$ cat src/rtl/alu_muldiv_seq.sv
`default_nettype none
// ============================================================================
// Module      : alu_muldiv_seq
// Description : Multi-cycle sequencer for 8x8 unsigned multiply (16-bit
//               product) and 8/8 unsigned restoring divide (quotient and
//               remainder). Each step uses the shared 8-bit ALU for one
//               add/subtract; the partial-result shifts are done locally.
//               While alu_sel=1 the CPU datapath routes alu_a/alu_b/alu_mode
//               to the ALU and returns alu_out/alu_cout in the same cycle.
// Ports       : clk, rst_n (async, active-low)
//               start/op/opa/opb  request (sampled only while idle)
//               busy/done/dz      status (done is a one-cycle pulse)
//               res_hi/res_lo     MUL product / DIV remainder,quotient
//               alu_sel/alu_a/alu_b/alu_mode/alu_cin  ALU request side
//               alu_out/alu_cout  ALU result (combinational)
// Revision    : 1.0 - initial release
// ============================================================================
module alu_muldiv_seq #(
    parameter logic [3:0] MODE_ADD = 4'b0100,
    parameter logic [3:0] MODE_SUB = 4'b0111
) (
    input  logic       clk,
    input  logic       rst_n,
    input  logic       start,
    input  logic       op,
    input  logic [7:0] opa,
    input  logic [7:0] opb,
    output logic       busy,
    output logic       done,
    output logic       dz,
    output logic [7:0] res_hi,
    output logic [7:0] res_lo,
    output logic       alu_sel,
    output logic [7:0] alu_a,
    output logic [7:0] alu_b,
    output logic [3:0] alu_mode,
    output logic       alu_cin,
    input  logic [7:0] alu_out,
    input  logic       alu_cout
);

    typedef enum logic [0:0] {
        S_IDLE = 1'b0,
        S_RUN  = 1'b1
    } state_t;

    state_t     r_state;
    state_t     w_state_nxt;

    logic [2:0] r_cnt;
    logic       r_op;      // latched operation: 0=MUL, 1=DIV
    logic [7:0] r_hi;      // MUL: HI accumulator / DIV: partial remainder R
    logic [7:0] r_lo;      // MUL: multiplier LO   / DIV: quotient Q
    logic [7:0] r_m;       // MUL: multiplicand M  / DIV: divisor D

    logic       w_accept;
    logic       w_div_zero;
    logic [7:0] w_div_a;
    logic       w_div_take;
    logic [8:0] w_mul_sum;
    logic [7:0] w_hi_nxt;
    logic [7:0] w_lo_nxt;

    assign busy       = (r_state == S_RUN);
    assign alu_sel    = busy;
    assign alu_cin    = 1'b0;

    assign w_accept   = (r_state == S_IDLE) && start;
    assign w_div_zero = op && (opb == 8'd0);

    // ------------------------------------------------------------------------
    // State register and next-state logic
    // ------------------------------------------------------------------------
    always_ff @(posedge clk or negedge rst_n) begin
        if (!rst_n) begin
            r_state <= S_IDLE;
        end else begin
            r_state <= w_state_nxt;
        end
    end

    always_comb begin
        w_state_nxt = r_state;
        case (r_state)
            S_IDLE: begin
                // Divide-by-zero completes at the accept edge without running
                if (start && !w_div_zero) begin
                    w_state_nxt = S_RUN;
                end
            end
            S_RUN: begin
                if (r_cnt == 3'd7) begin
                    w_state_nxt = S_IDLE;
                end
            end
            default: w_state_nxt = S_IDLE;
        endcase
    end

    // ------------------------------------------------------------------------
    // ALU request and per-step combinational update
    // ------------------------------------------------------------------------
    // Restoring divide: shift the next dividend bit into the remainder
    assign w_div_a    = {r_hi[6:0], r_lo[7]};
    // If R[7] was set the shifted value is >= 256 > D, so the subtract always
    // succeeds even though the 8-bit ALU reports a borrow.
    assign w_div_take = r_hi[7] | ~alu_cout;
    // Shift-add multiply: keep the carry as the 9th bit of the partial sum
    assign w_mul_sum  = r_lo[0] ? {alu_cout, alu_out} : {1'b0, r_hi};

    always_comb begin
        alu_a    = 8'd0;
        alu_b    = 8'd0;
        alu_mode = 4'b0000;
        if (busy) begin
            alu_b    = r_m;
            alu_a    = r_op ? w_div_a : r_hi;
            alu_mode = r_op ? MODE_SUB : MODE_ADD;
        end
    end

    always_comb begin
        w_hi_nxt = r_hi;
        w_lo_nxt = r_lo;
        if (r_op) begin
            w_hi_nxt = w_div_take ? alu_out : w_div_a;
            w_lo_nxt = {r_lo[6:0], w_div_take};
        end else begin
            w_hi_nxt = w_mul_sum[8:1];
            w_lo_nxt = {w_mul_sum[0], r_lo[7:1]};
        end
    end

    // ------------------------------------------------------------------------
    // Datapath and result registers
    // ------------------------------------------------------------------------
    always_ff @(posedge clk or negedge rst_n) begin
        if (!rst_n) begin
            r_cnt  <= 3'd0;
            r_op   <= 1'b0;
            r_hi   <= 8'd0;
            r_lo   <= 8'd0;
            r_m    <= 8'd0;
            res_hi <= 8'd0;
            res_lo <= 8'd0;
            dz     <= 1'b0;
            done   <= 1'b0;
        end else begin
            done <= 1'b0;
            if (w_accept) begin
                if (w_div_zero) begin
                    res_lo <= 8'hFF;
                    res_hi <= opa;
                    dz     <= 1'b1;
                    done   <= 1'b1;
                end else begin
                    dz    <= 1'b0;
                    r_cnt <= 3'd0;
                    r_op  <= op;
                    r_hi  <= 8'd0;
                    r_lo  <= op ? opa : opb;
                    r_m   <= op ? opb : opa;
                end
            end else if (busy) begin
                r_hi  <= w_hi_nxt;
                r_lo  <= w_lo_nxt;
                r_cnt <= r_cnt + 3'd1;
                if (r_cnt == 3'd7) begin
                    res_hi <= w_hi_nxt;
                    res_lo <= w_lo_nxt;
                    done   <= 1'b1;
                end
            end
        end
    end

endmodule
`default_nettype wire

$ cat config.mk
export PLATFORM = ihp-sg13g2
export DESIGN_NAME = alu_muldiv_seq
export DESIGN_NICKNAME = d
export VERILOG_FILES = /design/src/rtl/alu_muldiv_seq.sv
export SDC_FILE = /design/constraint.sdc
export NUM_CORES = 1
export LEC_CHECK = 0
export BUFFER_PORTS_ARGS = -buffer_cell sg13g2_buf_2
export CAP_MARGIN = 30
export CELL_PAD_IN_SITES_DETAIL_PLACEMENT = 0
export CELL_PAD_IN_SITES_GLOBAL_PLACEMENT = 1
export CORE_MARGIN = 20
export CORE_UTILIZATION = 45
export CTS_BUF_LIST = sg13g2_buf_8
export CTS_CLUSTER_SIZE = 5
export DETAILED_ROUTE_END_ITERATION = 12
export PLACE_DENSITY = 0.95
export SYNTH_ARGS = -nofsm -noshare
export SYNTH_HDL_FRONTEND = slang
export SYNTH_SLANG_ARGS = --single-unit
$ cat constraint.sdc
create_clock -name clk -period 1.45 [get_ports clk]
set_input_delay 0.2175 -clock clk [delete_from_list [all_inputs] [get_ports clk]]
set_output_delay 0.2175 -clock clk [all_outputs]
set_load 0.1 [all_outputs]
==> Word level (Yosys, flattened, before mapping) <==
Cells that the tools add are included.
{ "totals": {"register_bits": 47, "out_inout_bits": 41} }
{ "op_classes": {"addsub": 1, "eq_ne": 3, "muxes": 35, "bitwise": 4, "reduce_logical": 10} }
{ "ops": {"columns": ["op", "count"], "rows": [
  ["two-way mux 8 bit", 22],
  ["two-way mux 3 bit", 4],
  ["two-way mux 9 bit", 1],
  ["zero test 8 bit", 1],
  ["two-way mux 1 bit", 6],
  ["AND reduction 2 bit", 2],
  ["nonzero test 2 bit", 2],
  ["adder 3 x 1 -> 3 bit (second input constant)", 1],
  ["equality test 3 bit (second input constant)", 1],
  ["logical AND 1 bit", 3],
  ["NOT 1 bit", 3],
  ["AND reduction 3 bit", 1],
  ["two-way mux 2 bit", 1],
  ["inequality test 2 x 1 -> 1 bit (second input constant)", 1],
  ["inequality test 2 bit (second input constant)", 1],
  ["one-hot mux 1 bit (2 select lines)", 1],
  ["zero test 1 bit", 1],
  ["OR 1 bit", 1]
]} }

==> Longest topological paths before layout <==
Gate-level depths: netlist of the first run.
{ "depth": {"depth_word": 7, "ltp_mapped": 7, "depth_no_buf": 4} }

==> Worst setup path before layout of the first run <==
No wires, ideal clock.
{ "synth_timing": {"kind": "register -> output", "start": "register r_state, in the netlist alu_sel", "end": "output port alu_mode[1]", "arrival_time_ps": 1709, "required_ps": 1233, "path_slack_ps": -477, "stages_incl_launch_ff": 5, "n_path_buf": 3, "path_cell_list": "dfrbpq_1 buf_1 buf_1 and2_1 buf_1"} }
{ "synth_via": {"elab_chain_len": 1} }
{ "synth_lines": {"columns": ["element", "line_no", "source"], "rows": [
  ["start, declared", "47", "state_t r_state;"],
  ["start signal, assigned", "78", "r_state <= w_state_nxt;"],
  ["two-way mux 3 bit", "115", "if (busy) begin"],
  ["end, declared", "36", "output logic [3:0] alu_mode,"]
]} }
Every way passes these cells.

==> Worst setup path after layout of the first run <==
{ "layout_timing": {"start": "register r_state, in the netlist alu_sel", "end": "output port alu_b[5]"} }
{ "layout_via": {"elab_chain_len": 1} }
{ "layout_lines": {"columns": ["element", "line_no", "source"], "rows": [
  ["two-way mux 8 bit", "115", null],
  ["end, declared", "35", "output logic [7:0] alu_b,"]
]} }
Every way passes these cells.

==> flow_summary.yaml, run 1 <==
worst_setup_path:
  worst-path-max-fanout: 8
  cp-startpoint: "alu_sel$_DFF_PN0_"
  required_ns: 1.23
  crit_end: "alu_b[5]"
  r2r_end: "res_hi[2]$_DFFE_PN0P_"
  r2r_cells: 5
  reg2reg_setup_slack_ns: 0.22
  critPathArrivalTime_ns: 1.09
  startpoint_type: "flop"
  rr_startpoint: "r_hi[7]$_DFFE_PN0P_"
  worstSetupPathType: "flop to primary output"
  end_kind: "primary output"
logic_synthesis:
  yosysWarnings: 1
  synth_area_um2: 5300
  post_synth_inst_count: 320
  ys_seq_elements: 47
  yosysSeqAreaShare: 0.435
  synth_cell_type_count: 26
  avgSynthCellArea_um2: 16.6
run:
  maxCapViolations: 0
place:
  io_buffers: 67
  hpwl_um: 9150
  placed_cells: 400
  gp_congestion: 0.496
die:
  num_rows: 27
  core_um2: 11000
  fp.dieH_um: 148
  die_x_um: 148
  dieArea_um2: 22000
  tap_cells: 0
  io-pin-count: 70
  floorplan.initialDensity: 0.480
routing:
  num_vias: 2445
  finalWirelength_um: 11100
  route.detailed.drc: 0
  viasPerCell: 5.88
  wire_per_inst_um: 26.8
  dr.first_iter.drc_count: 119
  ant_nets: 0
  dr.pass1.iters: 4
  routed-wl-metal4_um: 179
  wl_metal2_um: 5850
  metal3_wirelength_um: 5100
timing:
  timing.hold.ws_ns: 0.275
  drv_fanout: 0
  period_share: 0.901
  setup-violations-final: 0
  slew_headroom: 0.892
  setup-tns-final_ns: 0
  worst_pin_slew_ns: 0.270
  min_period_ns: 1.31
  rsz0062_at_grt: "false"
  slew_violations: 0
  hold_viol_final: 0
  skew_ns: 0.00364
  fmax_mhz: 765
status:
  status: "complete, no violations"
clocking:
  cts_root_buf: "buf_8"
  cts_tree: "built"
  cts_hold_buffers: 0
  postCtsSetupBuffers: 0
  h-tree-depth: 3
  clk_pin_slew_ns: 0.03
  cts_sinks: 47
  cts-resized-gates: 0
  cts_buffers: 9
  clock_latency_ns: 0.17
  clock_path_buffers: 2
hold_path:
  hp-class: "primary input to async pin"
cells_and_area:
  synthToLayoutAreaGrowth_pct: 22.6
  postLayoutCoreUtil: 0.589
  fin_nets: 440
  diodes: 0
  drive_above_1_share: 0.226
  fillers: 571
  instances_no_fill: 416
grt:
  grt_pass1_wl_um: 17000
  grt_pass1_vias: 2546
  antenna_found_initial: 0
  grt_max_degree: 9
  grt_util_all_layers: 0.0690
  grt-ovfl-total: 0
pwr:
  pwr_density_cell_nw_per_um2: 1320
  ir_drop_uv: 9460
  p_leak_nw: 335
==> area by class of cell <==
cell class / instances / area, um^2 / area share
clock buffer: 9 / 212 / 0.0327
clock inverter: 7 / 38.1 / 0.00587
inverter: 26 / 142 / 0.0218
multi-input combinational: 215 / 2550 / 0.392
sequential: 47 / 2300 / 0.355
tie: 2 / 14.5 / 0.00224
timing repair buffer: 110 / 1230 / 0.190
==> registers in the layout (all words and copies together) (netlist names) <==
register	cells
alu_sel	1
done	1
dz	1
r_cnt	3
r_hi	8
r_lo	8
r_m	8
r_op	1
res_hi	8
res_lo	8
==> layout by cell type (no fill, tap or decap) <==
master / instances
buf_4: 2
a21o_1: 12
o21ai_1: 29
nand2b_1: 17
xnor2_1: 1
and2_2: 1
nand3_1: 1
nor2b_1: 5
dfrbpq_2: 1
nand2_1: 26
nor2_1: 11
a221oi_1: 7
buf_8: 9
a22oi_1: 2
a21oi_2: 8
nand4_1: 1
mux2_1: 56
buf_2: 64
a21oi_1: 16
xor2_1: 1
tielo: 2
buf_1: 36
inv_1: 33
buf_16: 8
or2_1: 1
and2_1: 12
nor4_2: 1
nor3_1: 7
dfrbpq_1: 46
==> per-layer routing <==
layer,up-vias,GRT usage,share of wire
Metal3,32,0.113,0.46
Metal2,1108,0.169,0.53
Metal5,-,0,0.00063
Metal4,2,0,0.016
Metal1,1303,-,-
==> cell usage after synthesis <==
cell | n | area share
a21o_1 | 12 | 0.029
a21oi_1 | 24 | 0.041
a221oi_1 | 7 | 0.019
a22oi_1 | 2 | 0.0041
and2_1 | 13 | 0.022
buf_1 | 25 | 0.034
buf_16 | 2 | 0.017
buf_2 | 1 | 0.0017
buf_4 | 1 | 0.0027
buf_8 | 2 | 0.0089
dfrbpq_1 | 47 | 0.43
inv_1 | 26 | 0.027
mux2_1 | 56 | 0.19
nand2_1 | 26 | 0.036
nand2b_1 | 17 | 0.029
nand3_1 | 1 | 0.0017
nand4_1 | 1 | 0.0021
nor2_1 | 11 | 0.015
nor2b_1 | 5 | 0.0086
nor3_1 | 7 | 0.012
nor4_2 | 1 | 0.0041
o21ai_1 | 29 | 0.050
or2_1 | 1 | 0.0017
tielo | 1 | 0.0014
xnor2_1 | 1 | 0.0027
xor2_1 | 1 | 0.0027
==> through the flow <==
stage	power (mW)	area (um^2)	worst slack (ns)
floorplan	6.40	5350	-0.0570
global placement	7.74	6240	0.149
detailed placement	7.83	6240	0.0733
CTS	8.64	6490	0.139
global route	8.96	6490	0.0443
finish	8.60	6490	0.143
==> power by group <==
part	switching, mW	internal (mW)	total, mW
logic	3.11	1.79	4.89
registers	0.297	2.60	2.90
clock network	0.333	0.471	0.804
==> how the worst min path moves through the flow <==
| stage | startpoint | endpoint | slack (ns) | depth (start not counted) |
|---|---|---|---|---|
| final | rst_n | r_m[0]$_DFFE_PN0P_ | 0.28 | 1 |
| after CTS | rst_n | res_hi[6]$_DFFE_PN0P_ | 0.27 | 1 |
| after global placement | dz$_DFFE_PN0P_ | dz$_DFFE_PN0P_ | 0.28 | 2 |
| after detailed placement | dz$_DFFE_PN0P_ | dz$_DFFE_PN0P_ | 0.30 | 2 |
| after floorplan | r_m[0]$_DFFE_PN0P_ | r_m[0]$_DFFE_PN0P_ | 0.30 | 1 |
| after global routing | rst_n | r_m[0]$_DFFE_PN0P_ | 0.27 | 1 |
==> cell families (layout without fill, tap and decap cells) <==
group,Yosys count,in the layout,share of synthesized area
and+or+nand+nor,83,83,0.132
AOI/OAI and AO/OA,74,74,0.143
buffers and inverters,57,152,0.0915
muxes,56,56,0.192
DFF,47,47,0.435
xor gates and xnor gates,2,2,0.00548
other,1,2,0.00137
==> critical path: stages (launching register included) <==
cell and delay, ns:
dfrbpq_2 0.21, buf_1 0.18, buf_1 0.19, and2_1 0.12, buf_2 0.21
Note: power is estimated with default switching activity, not from simulation.
==> run 2, diff against run 1 <==
- ABC_AREA: unset -> 1
- CORE_UTILIZATION: 45 -> 43
- REMOVE_ABC_BUFFERS: unset -> 1
==> flow_summary.yaml, run 2 <==
clocking:
  cts-resized-gates: 0
  cts_root_buf: "buf_8"
  postCtsSetupBuffers: 0
  cts_hold_buffers: 0
  cts_buffers: 9
  cts_tree: "built"
  clk_pin_slew_ns: 0.03
  clock_latency_ns: 0.17
  clock_path_buffers: 2
  cts_sinks: 47
  h-tree-depth: 3
timing:
  hold_viol_final: 0
  timing.hold.ws_ns: 0.286
  skew_ns: 0.00327
  slew_headroom: 0.884
  setup-violations-final: 0
  drv_fanout: 0
  setup_slack_ns: 0.101
  min_period_ns: 1.35
  worst_pin_slew_ns: 0.291
  period_share: 0.930
  slew_violations: 0
  rsz0062_at_grt: "false"
  fmax_mhz: 741
cells_and_area:
  layout_commonest_cell: "nand2_1"
  final_cell_mix: "nand2_1, buf_2, dfrbpq_1"
  synthToLayoutAreaGrowth_pct: 17.1
  fin_nets: 544
  drive_above_1_share: 0.193
  diodes: 0
  postLayoutCoreUtil: 0.529
run:
  maxCapViolations: 0
status:
  status: "complete, no violations"
routing:
  dr.pass1.iters: 4
  wire_per_inst_um: 23.8
  dr.first_iter.drc_count: 137
  finalWirelength_um: 12200
  route.detailed.drc: 0
  metal3_wirelength_um: 5580
  routed-wl-metal4_um: 378
  viasPerCell: 5.57
  ant_nets: 0
  num_vias: 2865
  wl_metal2_um: 6240
place:
  hpwl_um: 9950
  preCtsSetupSlack_ns: 0.0908
  gp_congestion: 0.549
  io_buffers: 67
grt:
  grt_max_degree: 9
  grt_pass1_wl_um: 18500
  grt_pass1_vias: 2992
  grt_util_all_layers: 0.0725
  antenna_found_initial: 0
  grt-ovfl-total: 0
logic_synthesis:
  synth_top_cell_area_share: 0.434
  synth_most_common_cell: "nand2_1"
  ys_seq_elements: 47
  synth_area_um2: 5300
  synth_area_leaders: "dfrbpq_1, nand2_1, o21ai_1"
  synth-main-ff-cell: "dfrbpq_1"
  yosysTopAreaCell: "dfrbpq_1"
  yosys-top-cells-count: "nand2_1, dfrbpq_1, o21ai_1"
  yosysWarnings: 1
  yosysSeqAreaShare: 0.434
  post_synth_inst_count: 418
  synth_cell_type_count: 23
  avgSynthCellArea_um2: 12.7
die:
  tap_cells: 0
  floorplan.initialDensity: 0.452
  io-pin-count: 70
  fp.dieH_um: 151
  die_x_um: 151
  core_um2: 11700
  dieArea_um2: 22800
  num_rows: 28
worst_setup_path:
  critPathArrivalTime_ns: 1.13
  required_ns: 1.23
  worst-path-max-fanout: 7
  end_kind: "primary output"
  startpoint_type: "flop"
  worstSetupPathType: "flop to primary output"
pwr:
  pwr_density_cell_nw_per_um2: 1270
  p_leak_nw: 370
  ir_drop_uv: 9790
hold_path:
  hp-class: "primary input to async pin"
==> run 2: routing by layer <==
layer | track usage | vias to the layer above | part of all wire
Metal1 | - | 1531 | -
Metal2 | 0.174 | 1264 | 0.51
Metal3 | 0.120 | 67 | 0.46
Metal4 | 0.00205 | 3 | 0.031
Metal5 | 0 | - | 0.0012
==> run 2: report_power, final <==
group          switching, mW  internal, mW
Sequential             0.285          2.63
Clock                  0.311         0.458
Combinational           3.17          1.04
==> run 2: kinds of logic after synthesis <==
logic type | synth area share
simple gates | 0.382
compound gates | 0.110
buf+inv | 0.0725
flops | 0.434
other cells | 0.00137
==> run 2: area by class of cell <==
| class | instances | area, um^2 |
|---|---|---|
| clock inverter | 1 | 5.44 |
| tie | 2 | 14.5 |
| sequential | 47 | 2300 |
| clock buffer | 9 | 212 |
| inverter | 22 | 132 |
| multi-input combinational | 322 | 2610 |
| timing repair buffer | 111 | 934 |
| fill | 727 | 5520 |
==> run 2: final timing paths <==
| kind | from | end | slack (ns) | depth (start not counted) |
|---|---|---|---|---|
| min in group clk | r_hi[7]$_DFFE_PN0P_ | r_hi[7]$_DFFE_PN0P_ | 0.29 | 2 |
| max in group asynchronous | rst_n | r_hi[0]$_DFFE_PN0P_ | 0.69 | 3 |
| max | alu_sel$_DFF_PN0_ | alu_a[6] | 0.10 | 5 |
| min | rst_n | res_lo[2]$_DFFE_PN0P_ | 0.29 | 1 |
| min reg2reg | r_hi[7]$_DFFE_PN0P_ | r_hi[7]$_DFFE_PN0P_ | 0.29 | 2 |
| max reg2reg | r_cnt[0]$_DFFE_PN0P_ | res_hi[1]$_DFFE_PN0P_ | 0.24 | 8 |
==> run 2: stage by stage <==
stage          setup TNS, ns  cells  power (mW)  instance area [um^2]
2_1_floorplan         -45.85    393        6.07                  5060
3_3_place_gp               0    504        7.08                  5990
3_5_place_dp               0    504        7.14                  5990
4_1_cts                    0    514        7.94                  6210
5_1_grt                    0    514        8.29                  6210
6_report                   0    514        7.89                  6210
==> run 2: worst max-delay path, stage by stage, from the launching register on <==
cell and delay [ns]:
dfrbpq_1 0.29, buf_1 0.15, buf_1 0.15, nand2_1 0.08, o21ai_1 0.05, buf_2 0.25
==> run 3, diff against run 2 <==
- BUFFER_PORTS_ARGS: -buffer_cell sg13g2_buf_2 -> -buffer_cell sg13g2_buf_4
==> flow_summary.yaml, run 3 (synthesis gave the netlist of run 2 again) <==
grt:
  grt_pass1_wl_um: 18600
  grt-ovfl-total: 0
  grt_pass1_vias: 2988
  grt_max_degree: 9
  grt_util_all_layers: 0.0735
  antenna_found_initial: 0
die:
  die_x_um: 151
  core_um2: 11700
  tap_cells: 0
  io-pin-count: 70
  num_rows: 28
  fp.dieH_um: 151
  floorplan.initialDensity: 0.452
  dieArea_um2: 22800
cells_and_area:
  final_cell_mix: "nand2_1, buf_4, dfrbpq_1"
  fillers: 695
  layout_commonest_cell: "nand2_1"
  regArea_um2: 2300
  fin_nets: 542
  drive_above_1_share: 0.195
  synthToLayoutAreaGrowth_pct: 23.9
  diodes: 0
  instances_no_fill: 512
  multi_input_area_um2: 2610
clocking:
  cts_hold_buffers: 0
  cts_buffers: 9
  cts_tree: "built"
  cts_sinks: 47
  clk_pin_slew_ns: 0.03
  h-tree-depth: 3
  postCtsSetupBuffers: 0
  clock_latency_ns: 0.18
  clock_path_buffers: 2
  cts_root_buf: "buf_8"
timing:
  setup_slack_ns: 0.104
  min_period_ns: 1.35
  setup-violations-final: 0
  slew_violations: 0
  fmax_mhz: 743
  skew_ns: 0.00437
  drv_fanout: 0
  rsz0062_at_grt: "false"
  hold_viol_final: 0
  period_share: 0.928
  timing.hold.ws_ns: 0.252
  worst_pin_slew_ns: 0.228
  slew_headroom: 0.909
worst_setup_path:
  critPathArrivalTime_ns: 1.13
  required_ns: 1.23
  worst-path-max-fanout: 8
  startpoint_type: "flop"
  end_kind: "primary output"
  worstSetupPathType: "flop to primary output"
routing:
  finalWirelength_um: 12100
  dr.pass1.iters: 4
  wire_per_inst_um: 23.7
  dr.first_iter.drc_count: 147
  route.detailed.drc: 0
  num_vias: 2882
  viasPerCell: 5.63
  ant_nets: 0
pwr:
  ir_drop_uv: 14300
  p_leak_nw: 361
  pwr_density_cell_nw_per_um2: 1250
  p_total_mw: 8.19
place:
  gp_congestion: 0.539
  hpwl_um: 9860
  placed_cells: 502
  preCtsSetupSlack_ns: 0.150
  io_buffers: 67
run:
  maxCapViolations: 0
hold_path:
  hp-class: "primary input to async pin"
status:
  status: "complete, no violations"
-- run 3: cell types whose count changed in the layout (fill, tap and decap cells not counted), sizes merged --
| cell | before | now |
|---|---|---|
| buf | 120 | 118 |
-- run 3: final timing paths --
check,startpoint,to,slack (ns),cells past startpoint
hold reg to reg,r_cnt[2]$_DFFE_PN0P_,r_cnt[2]$_DFFE_PN0P_,0.29,2
setup / recovery,r_op$_DFFE_PN0P_,alu_a[1],0.10,6
setup reg to reg,alu_sel$_DFF_PN0_,r_lo[0]$_DFFE_PN0P_,0.20,8
min in group clk,r_cnt[2]$_DFFE_PN0P_,r_cnt[2]$_DFFE_PN0P_,0.29,2
hold / removal,rst_n,r_m[2]$_DFFE_PN0P_,0.25,1
max in group asynchronous,rst_n,r_hi[3]$_DFFE_PN0P_,0.73,3
-- run 3: where the power goes --
| group | internal, mW | switching (mW) |
|---|---|---|
| clock | 0.458 | 0.331 |
| combinational | 1.31 | 3.18 |
| sequential | 2.63 | 0.275 |
-- run 3: layout make-up --
class                   count  area share
tie cells                   2     0.00221
repair buffers            109       0.197
multi-input cells         322       0.397
inverters                  22      0.0202
clock inverters             1    0.000828
flip-flops and latches     47       0.350
clock buffers               9      0.0323
-- run 3: timing repair --
item                                    4_1_cts  5_1_grt
gates resized for setup                       0        1
hold endpoints to repair                      0        0
endpoints found under the setup margin        0        1
-- run 3: stage by stage --
stage	setup TNS, ns	util	instance area [um^2]
after floorplan	-45.85	-	5060
after global placement	0	0.541	6340
after detailed placement	0	0.541	6340
after CTS	0	0.559	6560
after global routing	0	0.560	6570
final	0	0.560	6570
-- run 3: routing by layer --
layer / GRT usage / vias up / wire [um]
Metal3: 0.127 / 40 / 5780
Metal5: 0 / - / 0
Metal2: 0.172 / 1314 / 6140
Metal4: 0 / 0 / 225
Metal1: - / 1528 / -
-- run 3: critical path, stage by stage, from the launching register on --
cell and delay (ns):
dfrbpq_1 0.19, buf_1 0.15, buf_1 0.14, nor2_1 0.14, a21oi_1 0.06, nor2_1 0.13, buf_8 0.15
